[config.mk]
export PLATFORM = asap7
export DESIGN_NAME = vending_change_dispenser
export DESIGN_NICKNAME = d
export VERILOG_FILES = /design/src/rtl/vending_change_dispenser.sv
export SDC_FILE = /design/constraint.sdc
export NUM_CORES = 1
export LEC_CHECK = 0
export BUFFER_PORTS_ARGS = -buffer_cell BUFx2_ASAP7_75t_R
export CAP_MARGIN = 40
export CORE_ASPECT_RATIO = 1.75
export CORE_UTILIZATION = 45
export CORNER = TC
export CTS_CLUSTER_DIAMETER = 5
export DETAILED_ROUTE_END_ITERATION = 10
export PLACE_DENSITY = 0.71
export SYNTH_ARGS = -nofsm -noshare
export SYNTH_HDL_FRONTEND = slang
export SYNTH_SLANG_ARGS = --single-unit
export TNS_END_PERCENT = 100
[constraint.sdc]
# times in ps, capacitances in fF
create_clock -name clk -period 485 [get_ports clk]
set_clock_uncertainty 5 [all_clocks]
set_input_delay 97 -clock clk [delete_from_list [all_inputs] [get_ports clk]]
set_output_delay 97 -clock clk [all_outputs]
set_load 5 [all_outputs]
[src/rtl/vending_change_dispenser.sv]
// Coin-return sequencer: pays a balance out greedily, largest coin first, over a
// req/ack hopper handshake, tracking per-coin stock and reporting any shortfall.
module vending_change_dispenser #(
    parameter int kNumCoins   = 3,
    parameter int kTotalBits  = 31,
    parameter int kCoinVal0   = 100,
    parameter int kCoinVal1   = 500,
    parameter int kCoinVal2   = 1000,
    parameter int kStockBits  = 8,
    parameter int kInitStock  = 4,
    parameter int kAckTimeout = 16
) (
    input  logic                            clk,
    input  logic                            reset_n,
    input  logic                            i_start,
    input  logic [kTotalBits-1:0]           i_amount,
    input  logic                            i_hopper_ack,
    input  logic                            i_refill_valid,
    input  logic [1:0]                      i_refill_idx,
    input  logic [kStockBits-1:0]           i_refill_count,
    output logic [kNumCoins-1:0]            o_return_coin,
    output logic                            o_busy,
    output logic                            o_done,
    output logic                            o_short,
    output logic                            o_fault,
    output logic [kTotalBits-1:0]           o_remaining,
    output logic [kNumCoins*kStockBits-1:0] o_stock
);

    localparam int kTimerBits = $clog2(kAckTimeout) + 1;
    localparam logic [kStockBits:0] kStockMax = (kStockBits+1)'((1 << kStockBits) - 1);

    typedef enum logic [1:0] {IDLE, SELECT, WAIT_ACK, DONE} state_t;

    state_t                 state_q, state_d;
    logic [kTotalBits-1:0]  remaining_q, remaining_d;
    logic [kNumCoins-1:0]   coin_q, coin_d;
    logic [1:0]             coinIdx_q, coinIdx_d;
    logic [kTimerBits-1:0]  timer_q, timer_d;
    logic                   short_q, short_d;
    logic                   fault_q, fault_d;
    logic [kStockBits-1:0]  stock_q [kNumCoins];
    logic [kStockBits-1:0]  stock_d [kNumCoins];
    logic                   pickFound;
    logic [1:0]             pickIdx;
    logic                   ackTaken;
    logic [kStockBits:0]    stockSum;

    function automatic logic [kTotalBits-1:0] coinValue(input int idx);
        case (idx)
            0:       return kTotalBits'(kCoinVal0);
            1:       return kTotalBits'(kCoinVal1);
            2:       return kTotalBits'(kCoinVal2);
            default: return '0;
        endcase
    endfunction

    // Later (larger) coins overwrite earlier matches, so the highest eligible index wins.
    always_comb begin
        pickFound = 1'b0;
        pickIdx   = '0;
        for (int i = 0; i < kNumCoins; i++) begin
            if (stock_q[i] != '0 && coinValue(i) <= remaining_q) begin
                pickFound = 1'b1;
                pickIdx   = 2'(i);
            end
        end
    end

    always_comb begin
        state_d     = state_q;
        remaining_d = remaining_q;
        coin_d      = coin_q;
        coinIdx_d   = coinIdx_q;
        timer_d     = timer_q;
        short_d     = short_q;
        fault_d     = fault_q;
        ackTaken    = 1'b0;
        case (state_q)
            IDLE: begin
                if (i_start && !fault_q) begin
                    state_d     = SELECT;
                    remaining_d = i_amount;
                    short_d     = 1'b0;
                end
            end
            SELECT: begin
                if (pickFound) begin
                    coin_d    = kNumCoins'(1) << pickIdx;
                    coinIdx_d = pickIdx;
                    timer_d   = '0;
                    state_d   = WAIT_ACK;
                end else begin
                    short_d = (remaining_q != '0);
                    state_d = DONE;
                end
            end
            WAIT_ACK: begin
                if (i_hopper_ack) begin
                    ackTaken    = 1'b1;
                    coin_d      = '0;
                    remaining_d = remaining_q - coinValue(int'(coinIdx_q));
                    state_d     = SELECT;
                end else if (timer_q == kTimerBits'(kAckTimeout - 1)) begin
                    fault_d = 1'b1;
                    coin_d  = '0;
                    short_d = 1'b1;
                    state_d = DONE;
                end else begin
                    timer_d = timer_q + 1'b1;
                end
            end
            DONE:    state_d = IDLE;
            default: state_d = IDLE;
        endcase
    end

    // Refill and ack-decrement combine before saturating, so both land in one cycle.
    always_comb begin
        stockSum = '0;
        for (int i = 0; i < kNumCoins; i++) begin
            stockSum = {1'b0, stock_q[i]};
            if (i_refill_valid && i_refill_idx == 2'(i))
                stockSum = stockSum + {1'b0, i_refill_count};
            if (ackTaken && coinIdx_q == 2'(i))
                stockSum = stockSum - (kStockBits+1)'(1);
            stock_d[i] = (stockSum > kStockMax) ? {kStockBits{1'b1}} : stockSum[kStockBits-1:0];
        end
    end

    always_ff @(posedge clk or negedge reset_n) begin
        if (!reset_n) begin
            state_q     <= IDLE;
            remaining_q <= '0;
            coin_q      <= '0;
            coinIdx_q   <= '0;
            timer_q     <= '0;
            short_q     <= 1'b0;
            fault_q     <= 1'b0;
            for (int i = 0; i < kNumCoins; i++) stock_q[i] <= kStockBits'(kInitStock);
        end else begin
            state_q     <= state_d;
            remaining_q <= remaining_d;
            coin_q      <= coin_d;
            coinIdx_q   <= coinIdx_d;
            timer_q     <= timer_d;
            short_q     <= short_d;
            fault_q     <= fault_d;
            for (int i = 0; i < kNumCoins; i++) stock_q[i] <= stock_d[i];
        end
    end

    for (genvar g = 0; g < kNumCoins; g++) begin : gStock
        assign o_stock[g*kStockBits +: kStockBits] = stock_q[g];
    end

    assign o_return_coin = coin_q;
    assign o_busy        = (state_q != IDLE);
    assign o_done        = (state_q == DONE);
    assign o_short       = short_q;
    assign o_fault       = fault_q;
    assign o_remaining   = remaining_q;

endmodule

# ---- After elaboration in Yosys (flattened, before gate mapping)
# Index checks and enable logic that the tools add are counted.
dict set report word_totals {
  reg_bits 69
  latchBits 0
  n_memories 0
  romBits 0
  wordCells 111
  ramBits 0
  in_bits 46
}
dict set report op_classes {
  n_div 0
  add_sub_neg 8
  shifts 1
  multipliers 0
  n_lt_le_gt_ge 6
  muxes 40
  eq_ne 16
  reduce_logical 29
  n_bitwise 1
}
# operator count
set ops {}
lappend ops {{$mux W31} 4}
lappend ops {{$pmux W31 S2} 1}
lappend ops {{$mux W9} 6}
lappend ops {{$le A10 B31 Y1 const A} 1}
lappend ops {{$le A7 B31 Y1 const A} 1}
lappend ops {{$le A9 B31 Y1 const A} 1}
lappend ops {{$reduce_bool A31 Y1} 1}
lappend ops {{$sub A31 B31 Y31} 1}
lappend ops {{$pmux W10 S3} 1}
lappend ops {{$add A8 B8 Y9} 3}
lappend ops {{$gt A9 B8 Y1 const B} 3}
lappend ops {{$sub A9 B1 Y9 const B} 3}
lappend ops {{$mux W8} 3}
lappend ops {{$reduce_bool A8 Y1} 3}
lappend ops {{$mux W5} 3}
lappend ops {{$ne A2 B2 Y1 const B} 7}
lappend ops {{$mux W1} 11}
lappend ops {{$logic_and A1 B1 Y1} 10}
lappend ops {{$pmux W5 S2} 1}
lappend ops {{$mux W3} 3}
lappend ops {{$reduce_and A3 Y1} 3}
lappend ops {{$eq A2 B2 Y1 const B} 4}
lappend ops {{$mux W2} 4}
lappend ops {{$pmux W2 S4} 1}
lappend ops {{15 further kinds} 22}

# ---- Longest topological paths before layout
# Gate-level depths: netlist (run 1).
dict set report logic_depth {
  depth_word 7
  depth_mapped 14
}

# ---- Least setup slack after synthesis (run 1)
# No wires, ideal clock.
dict set report synth_path {
  path_type {reg-to-reg}
  startpoint {register coinIdx_q[1]}
  endpoint {register remaining_q[25] (netlist: o_remaining[25])}
  path_slack_ps -2.8
  stages_incl_launch_ff 15
  required_time_ps 451.7
  setup_ps 28.3
  synth_period_minus_slack_ps 487.8
  arrival_ps 454.5
  cell_sequence {DFFASRHQNx1 > INVx1 > AND2x2 > INVx1 > FAx1 > OR4x1 > AO21x1 > AO21x1 > AO221x1 > BUFx3 > AND3x1 > BUFx3 > AND2x2 > AO32x1 > AOI22x1}
}
dict set report synth_via {
  elab_chain_cells 7
  word_cells_on_any_way 9
  cone_classes {1 x add/sub; 2 x eq/ne; 5 x mux; 1 x reduce/logical}
}
# item line
set synth_lines {}
lappend synth_lines {{start, declared} 38} ;# logic [1:0] coinIdx_q, coinIdx_d;
lappend synth_lines {{start signal, assigned} 145} ;# coinIdx_q <= coinIdx_d;
lappend synth_lines {{$eq A2 B2 Y1, or another cell as far along} 50} ;# case (idx)
lappend synth_lines {{$pmux W10 S3 (*)} 50}
lappend synth_lines {{$mux W31 (*)} 99} ;# if (i_hopper_ack) begin
lappend synth_lines {{$mux W31 (*)} 79} ;# case (state_q)
lappend synth_lines {{$sub A31 B31 Y31 (*)} 102} ;# remaining_d = remaining_q - coinValue(int'(coinIdx_q));
lappend synth_lines {{$mux W31 (*)} 99}
lappend synth_lines {{$pmux W31 S2 (*)} 79}
lappend synth_lines {{end signal, assigned} 143} ;# remaining_q <= remaining_d;
lappend synth_lines {{end, declared} 36} ;# logic [kTotalBits-1:0] remaining_q, remaining_d;
# Mark *: on every way between the ends. The rest lies on a longest branch, timed or not. The select of a mux whose other input is x is not followed.
# A chain may end at the register's enable or synchronous reset.

# ---- Final worst setup path (run 1)
dict set report layout_path {
  startpoint {register coinIdx_q[1]}
  endpoint {register remaining_q[9] (netlist: o_remaining[9])}
}
# Same word-level chain as after synthesis.

==> impl_summary.log, run 1 <==
INFO  metric detail_route.drc_violations = 0
INFO  metric drt-m2-wl = 704 µm
INFO  metric cts_made_buffers = 9
INFO  metric max-cap-violations = 0
INFO  metric first_pass_iters = 5
INFO  metric drive_above_1_share = 0.348
INFO  metric startpoint_type_of_the_worst_setup_path = flip-flop
INFO  metric fp.dieArea = 274 µm²
INFO  metric grtUsageTotal = 0.101
INFO  metric clock-sinks = 69
INFO  metric layout_min_cycle_time = 452 ps
INFO  metric post_synth_num_cell_types = 46
INFO  metric cts-htree-levels = 3
INFO  metric syn_avg_cell_area = 0.126 µm²
INFO  metric crit_required = 527 ps
INFO  metric power_density = 7090 nW/µm²
INFO  metric maxSlewViolCount = 0
INFO  metric detail_route.wirelength = 2270 µm
INFO  metric multi_input_logic_area = 60.5 µm²
INFO  metric row_count = 70
INFO  metric vias_per_cell = 7.21
INFO  metric cts_tree = done
INFO  metric ys_top_cells_by_area = DFFASRHQNx1_ASAP7_75t_R 28%, NAND2x1_ASAP7_75t_R 6.0%, XNOR2x2_ASAP7_75t_R 5.9%
INFO  metric min_period_over_period = 0.932
INFO  metric yosys.cell_count.top_type = INVx1_ASAP7_75t_R
INFO  metric placedCellCount = 1048
INFO  metric clock_tree.root_cell = BUFx4_ASAP7_75t_R
INFO  metric transition_time_at_the_pin_with_the_least_slew_margin = 167 ps
INFO  metric synth_seq_area_share = 0.277
INFO  metric initialDrtViolationCount = 152
INFO  metric num_vias = 7663
INFO  metric hold_bufs_at_cts = 0
INFO  metric synth_top_flop_cell = DFFASRHQNx1_ASAP7_75t_R
INFO  metric die_height = 21.2 µm
INFO  metric final.fill_count = 1240
INFO  metric first_global_vias = 7249
INFO  metric timing_worst_setup_path_type = reg2reg
INFO  metric maxClockFrequency = 2.21 GHz
INFO  metric worstSetupStartpoint = coinIdx_q[1]$_DFFE_PN0P_
INFO  metric slew_headroom = 0.478
INFO  metric hpwlAfterDp = 1800 µm
INFO  metric unrepaired_setup_endpoints_after_global_routing = false
INFO  metric longest_clk_path_bufs = 2
INFO  metric r2r_start = coinIdx_q[1]$_DFFE_PN0P_
INFO  metric area_delta_synth_final = 16.1%
INFO  metric core_region_area = 206 µm²
INFO  metric netlist_area = 94.6 µm²
INFO  metric floorplan.die.width = 13.0 µm
INFO  metric timing.final.hold_violations = 0
INFO  metric gr-total-overflow = 0
INFO  metric regArea = 26.2 µm²
INFO  metric grt_pass1_wl = 3580 µm
INFO  metric yosys_warnings = 1
INFO  metric ios = 108
INFO  metric ys_async_sr_fraction = 1.00
INFO  metric antenna_cells_inserted = 0
INFO  metric port_buffers = 107
INFO  metric timing.setup.tns = 0 ps
INFO  metric synthDominantAreaCellType = DFFASRHQNx1_ASAP7_75t_R
INFO  metric status = finished clean
INFO  metric cts_resized = 0
INFO  metric min-delay-path-class = in2async
INFO  metric total_leakage_power = 90.9 nW
INFO  metric drt-wirelength-per-cell = 2.13 µm
INFO  metric synth_largest_type_area_fraction = 0.277
INFO  metric final_cells = 1063
INFO  metric cts_post_setup_buffers_inserted = 0
INFO  metric clk-insertion-delay-late = 64 ps
INFO  metric worstPathMaxFanout = 12
INFO  metric route.m3.wl = 1310 µm
INFO  metric timing.critical_path.arrival = 494 ps
INFO  metric ant_nets = 0
INFO  metric postSynthRegisterBits = 69
INFO  metric finalSetupViolations = 0
INFO  metric syn_inst = 752
INFO  metric initial_utilization = 0.459
INFO  metric largest_net_degree_at_the_start_of_global_routing = 50
INFO  metric layout.nets = 970
INFO  metric synthTopCellsByCount = 89 x INVx1_ASAP7_75t_R, 69 x DFFASRHQNx1_ASAP7_75t_R, 65 x NAND2x1_ASAP7_75t_R
INFO  metric register_clock_pin_slew_on_the_reported_worst_setup_and_hold_paths = 24 ps
INFO  metric max-vdd-ir-drop = 4060 µV
INFO  metric worstSetupEndpointType = flip-flop
INFO  metric finalWeightedCongestion = 0.515
INFO  metric m4RoutedLength = 196 µm
power breakdown:
group	switching, mW	internal [mW]	total [mW]
Clock	0.0618	0.0613	0.123
Sequential	0.0504	0.180	0.230
Combinational	0.225	0.200	0.425
state kept, by name (all words and copies together) (netlist names):
name,cells
o_stock,24
coinIdx_q,2
o_fault,1
state_q,2
o_return_coin,3
o_short,1
o_remaining,31
timer_q,5
per-layer routing:
metal | GRT usage | vias up | share of wire
M1 | - | 2906 | -
M2 | 0.189 | 4300 | 0.31
M3 | 0.244 | 408 | 0.58
M4 | 0.0259 | 49 | 0.086
M5 | 0.0227 | 0 | 0.023
M6 | 0 | 0 | 0
M7 | 0 | - | 0
final cells by class:
cell class	instances	share of cell area
Timing Repair Buffer	127	0.0886
Clock buffer	13	0.0143
Tie cell	69	0.0275
Tap cell	140	0.0372
Sequential cell	69	0.238
Inverter	100	0.0418
Multi-Input combinational cell	543	0.551
Clock inverter	2	0.00159
worst paths after layout:
| path | endpoint | depth (start not counted) | slack, ps |
|---|---|---|---|
| worst max register to register | o_remaining[9]$_DFFE_PN0P_ | 13 | 33 |
| worst min register to register | o_return_coin[1]$_DFFE_PN0P_ | 1 | 52 |
| worst min-delay path | o_stock[23]$_DFF_PN0_ | 1 | 41 |
| max in group asynchronous | o_remaining[8]$_DFFE_PN0P_ | 2 | 312 |
| worst max-delay path | o_remaining[9]$_DFFE_PN0P_ | 13 | 33 |
| min in group clk | o_remaining[19]$_DFFE_PN0P_ | 3 | 48 |
cell families after synthesis:
group           count (synthesis)  synth area share
compound gates                220             0.276
xor+xnor                       44            0.0746
fa+ha+maj                      18            0.0288
buf+inv                       139            0.0834
flops                          69             0.277
other cells                     1          0.000463
simple gates                  261             0.260
per-stage QoR:
stage | hold slack (ps) | cell area, µm² | setup slack (ps) | util | power, mW
4_1_cts | 45.6 | 110 | 33.7 | 0.533 | 0.780
2_1_floorplan | 49.8 | 97.5 | 1.40 | - | 0.589
3_5_place_dp | 52.3 | 108 | 21.9 | 0.524 | 0.659
5_1_grt | 42.3 | 110 | 18.8 | 0.533 | 0.807
3_3_place_gp | 52.1 | 108 | 23.2 | 0.523 | 0.657
6_report | 40.9 | 110 | 33.1 | 0.533 | 0.779
cells in the final DEF (no fill, tap or decap), drive strengths merged, types with 8 or more instances in the layout:
cell type / count
OR3: 35
AND5: 8
AO21: 63
XOR2: 9
AND3: 42
AO32: 8
MAJ: 13
OA21: 32
NOR2: 16
OAI21: 26
AO221: 9
BUF: 140
DFFASRHQN: 69
OR2: 8
NAND2: 65
INV: 102
AO22: 10
OR4: 10
OA31: 8
AND4: 25
AOI22: 13
OA211: 10
AND2: 37
XNOR2: 35
AOI21: 20
TIEHI: 69
worst max-delay path: stages, from the launching register on:
cell and delay, ps:
DFFASRHQNx1_ASAP7_75t_R 64, BUFx3_ASAP7_75t_R 35, NAND2x1_ASAP7_75t_R 25, FAx1_ASAP7_75t_R 28, BUFx3_ASAP7_75t_R 31, FAx1_ASAP7_75t_R 41, OA21x2_ASAP7_75t_R 35, OAI21x1_ASAP7_75t_R 18
OA21x2_ASAP7_75t_R 29, AO21x1_ASAP7_75t_R 21, AO221x1_ASAP7_75t_R 32, XNOR2x2_ASAP7_75t_R 30, AO21x1_ASAP7_75t_R 19, AO21x1_ASAP7_75t_R 19
Note: power is estimated with default switching activity, not from simulation.
==> run 2: changes to the inputs <==
CORE_UTILIZATION = 50   (was 45)
PLACE_DENSITY = 0.77   (was 0.71)
==> run 2 against run 1 <==
Hold slack improved by 4.9 ps. Design area decreased by 0.35%. Utilization increased by 5.1 points. Sequential share of layout area increased by 0.083 points. Clock power decreased by 12%. Non-clock buffer count increased by 1. Sequential cell count unchanged. Worst setup slack got worse by 2.8 ps. Wire length decreased by 2.5%.
==> impl_summary.log, run 2 (same netlist as run 1, synthesis figures left out) <==
INFO  metric status = finished clean
INFO  metric total_leakage_power = 90.6 nW
INFO  metric cts_post_setup_buffers_inserted = 0
INFO  metric first_pass_iters = 3
INFO  metric detail_route.drc_violations = 0
INFO  metric clk-insertion-delay-late = 65 ps
INFO  metric grt_pass1_wl = 3500 µm
INFO  metric gr-total-overflow = 0
INFO  metric layout.cells.most_common = BUFx2_ASAP7_75t_R
INFO  metric min-delay-start = i_amount[1]
INFO  metric grtUsageTotal = 0.108
INFO  metric initial_utilization = 0.504
INFO  metric cts_resized = 0
INFO  metric die_height = 20.2 µm
INFO  metric fp.dieArea = 250 µm²
INFO  metric clock-sinks = 69
INFO  metric antenna_cells_inserted = 0
INFO  metric r2r_start = coinIdx_q[1]$_DFFE_PN0P_
INFO  metric transition_time_at_the_pin_with_the_least_slew_margin = 202 ps
INFO  metric layout.nets = 971
INFO  metric initialDrtViolationCount = 173
INFO  metric cts_made_buffers = 9
INFO  metric reg2reg_setup_slack = 30 ps
INFO  metric r2r_end = o_remaining[25]$_DFFE_PN0P_
INFO  metric port_buffers = 107
INFO  metric worstPathMaxFanout = 13
INFO  metric vias_per_cell = 7.17
INFO  metric power_density = 7030 nW/µm²
INFO  metric max-vdd-ir-drop = 3990 µV
INFO  metric timing.final.hold_violations = 0
INFO  metric design_power_total = 769 µW
INFO  metric startpoint_type_of_the_worst_setup_path = flip-flop
INFO  metric final_cells = 1057
INFO  metric cts-htree-levels = 3
INFO  metric timing.critical_path.arrival = 494 ps
INFO  metric row_count = 67
INFO  metric reg2regPathDepth = 11
INFO  metric first_global_vias = 7187
INFO  metric area_delta_synth_final = 15.7%
INFO  metric layout_min_cycle_time = 455 ps
INFO  metric min-delay-path-class = in2reg
INFO  metric ant_nets = 0
INFO  metric crit_required = 525 ps
INFO  metric clock_tree.root_cell = BUFx4_ASAP7_75t_R
INFO  metric post-route-util = 0.583
INFO  metric finalSetupViolations = 0
INFO  metric maxSlewViolCount = 0
INFO  metric drt-wirelength-per-cell = 2.09 µm
INFO  metric largest_register_ffs = 31
INFO  metric min_delay_worst_endpoint = o_remaining[1]$_DFFE_PN0P_
INFO  metric final.fill_count = 1069
INFO  metric worstSetupEndpointType = flip-flop
INFO  metric timing.setup.tns = 0 ps
INFO  metric m4RoutedLength = 200 µm
INFO  metric floorplan.die.width = 12.4 µm
INFO  metric placedCellCount = 1043
INFO  metric hold_bufs_at_cts = 0
INFO  metric detail_route.wirelength = 2210 µm
INFO  metric min_period_over_period = 0.938
INFO  metric drive_above_1_share = 0.348
INFO  metric unrepaired_setup_endpoints_after_global_routing = false
INFO  metric num_vias = 7580
INFO  metric core_region_area = 188 µm²
INFO  metric most-common-layout-cells = 108 x BUFx2_ASAP7_75t_R, 89 x INVx1_ASAP7_75t_R, 69 x DFFASRHQNx1_ASAP7_75t_R, 69 x TIEHIx1_ASAP7_75t_R, 65 x NAND2x1_ASAP7_75t_R
INFO  metric hpwlAfterDp = 1770 µm
INFO  metric hold_slack = 45.8 ps
INFO  metric slew_headroom = 0.369
INFO  metric largest_net_degree_at_the_start_of_global_routing = 49
INFO  metric route.m3.wl = 1290 µm
INFO  metric timing_worst_setup_path_type = reg2reg
INFO  metric maxClockFrequency = 2.20 GHz
INFO  metric instance_count_along_the_most_critical_hold_path = 2
INFO  metric max-cap-violations = 0
INFO  metric cts_tree = done
INFO  metric register_clock_pin_slew_on_the_reported_worst_setup_and_hold_paths = 24 ps
INFO  metric ios = 108
INFO  metric drt-m2-wl = 662 µm
INFO  metric longest_clk_path_bufs = 2
INFO  metric finalWeightedCongestion = 0.555
[run 2: cell types whose count changed in the layout (fill, tap and decap cells not counted), sizes merged]
| cell | delta |
|---|---|
| BUF | -1 |
| INV | +1 |
[run 2: where the power goes]
group | switching (mW) | total [mW] | internal [mW]
registers | 0.0500 | 0.230 | 0.180
clock network | 0.0612 | 0.108 | 0.0469
logic | 0.229 | 0.431 | 0.202
total | 0.340 | 0.769 | 0.429
[run 2: layout make-up]
type	count	area [µm²]	area share
multi-input cells	543	60.5	0.553
flip-flops and latches	69	26.2	0.239
repair buffers	128	9.81	0.0897
inverters	100	4.59	0.0420
well taps	134	3.91	0.0357
tie cells	69	3.02	0.0276
clock buffers	11	1.20	0.0109
clock inverters	3	0.262	0.00240
[run 2: critical path, cell delays in order, from the launching register on]
cell,delay [ps]
DFFASRHQNx1_ASAP7_75t_R,65
BUFx3_ASAP7_75t_R,35
NAND2x1_ASAP7_75t_R,25
FAx1_ASAP7_75t_R,28
OR4x1_ASAP7_75t_R,42
AO21x1_ASAP7_75t_R,28
AO21x1_ASAP7_75t_R,25
AO221x1_ASAP7_75t_R,33
AND3x1_ASAP7_75t_R,51
AND2x2_ASAP7_75t_R,43
AO32x1_ASAP7_75t_R,36
AOI22x1_ASAP7_75t_R,15
[run 2: worst max path at each step]
stage                     depth (start not counted)                      from                     endpoint  slack, ps
after global routing                             11  coinIdx_q[1]$_DFFE_PN0P_  o_remaining[29]$_DFFE_PN0P_         15
after floorplan                                  14  coinIdx_q[1]$_DFFE_PN0P_  o_remaining[25]$_DFFE_PN0P_          1
after detailed placement                         11         i_refill_count[0]         o_stock[0]$_DFF_PN0_         17
after CTS                                        11  coinIdx_q[1]$_DFFE_PN0P_  o_remaining[25]$_DFFE_PN0P_         36
after global placement                           11         i_refill_count[0]         o_stock[0]$_DFF_PN0_         21
final                                            11  coinIdx_q[1]$_DFFE_PN0P_  o_remaining[25]$_DFFE_PN0P_         30
[run 2: routing by layer]
layer,GRT usage,part of all wire
M2,0.200,0.30
M3,0.261,0.58
M4,0.0298,0.090
M5,0.0274,0.027
M6,0,0
M7,0,0
[run 2: per-stage QoR]
| stage | instance area (µm²) | setup slack, ps |
|---|---|---|
| 3_5_place_dp | 108 | 17.2 |
| 6_report | 109 | 30.3 |
| 4_1_cts | 109 | 36.0 |
| 2_1_floorplan | 97.5 | 1.40 |
| 3_3_place_gp | 108 | 21.1 |
| 5_1_grt | 109 | 14.8 |
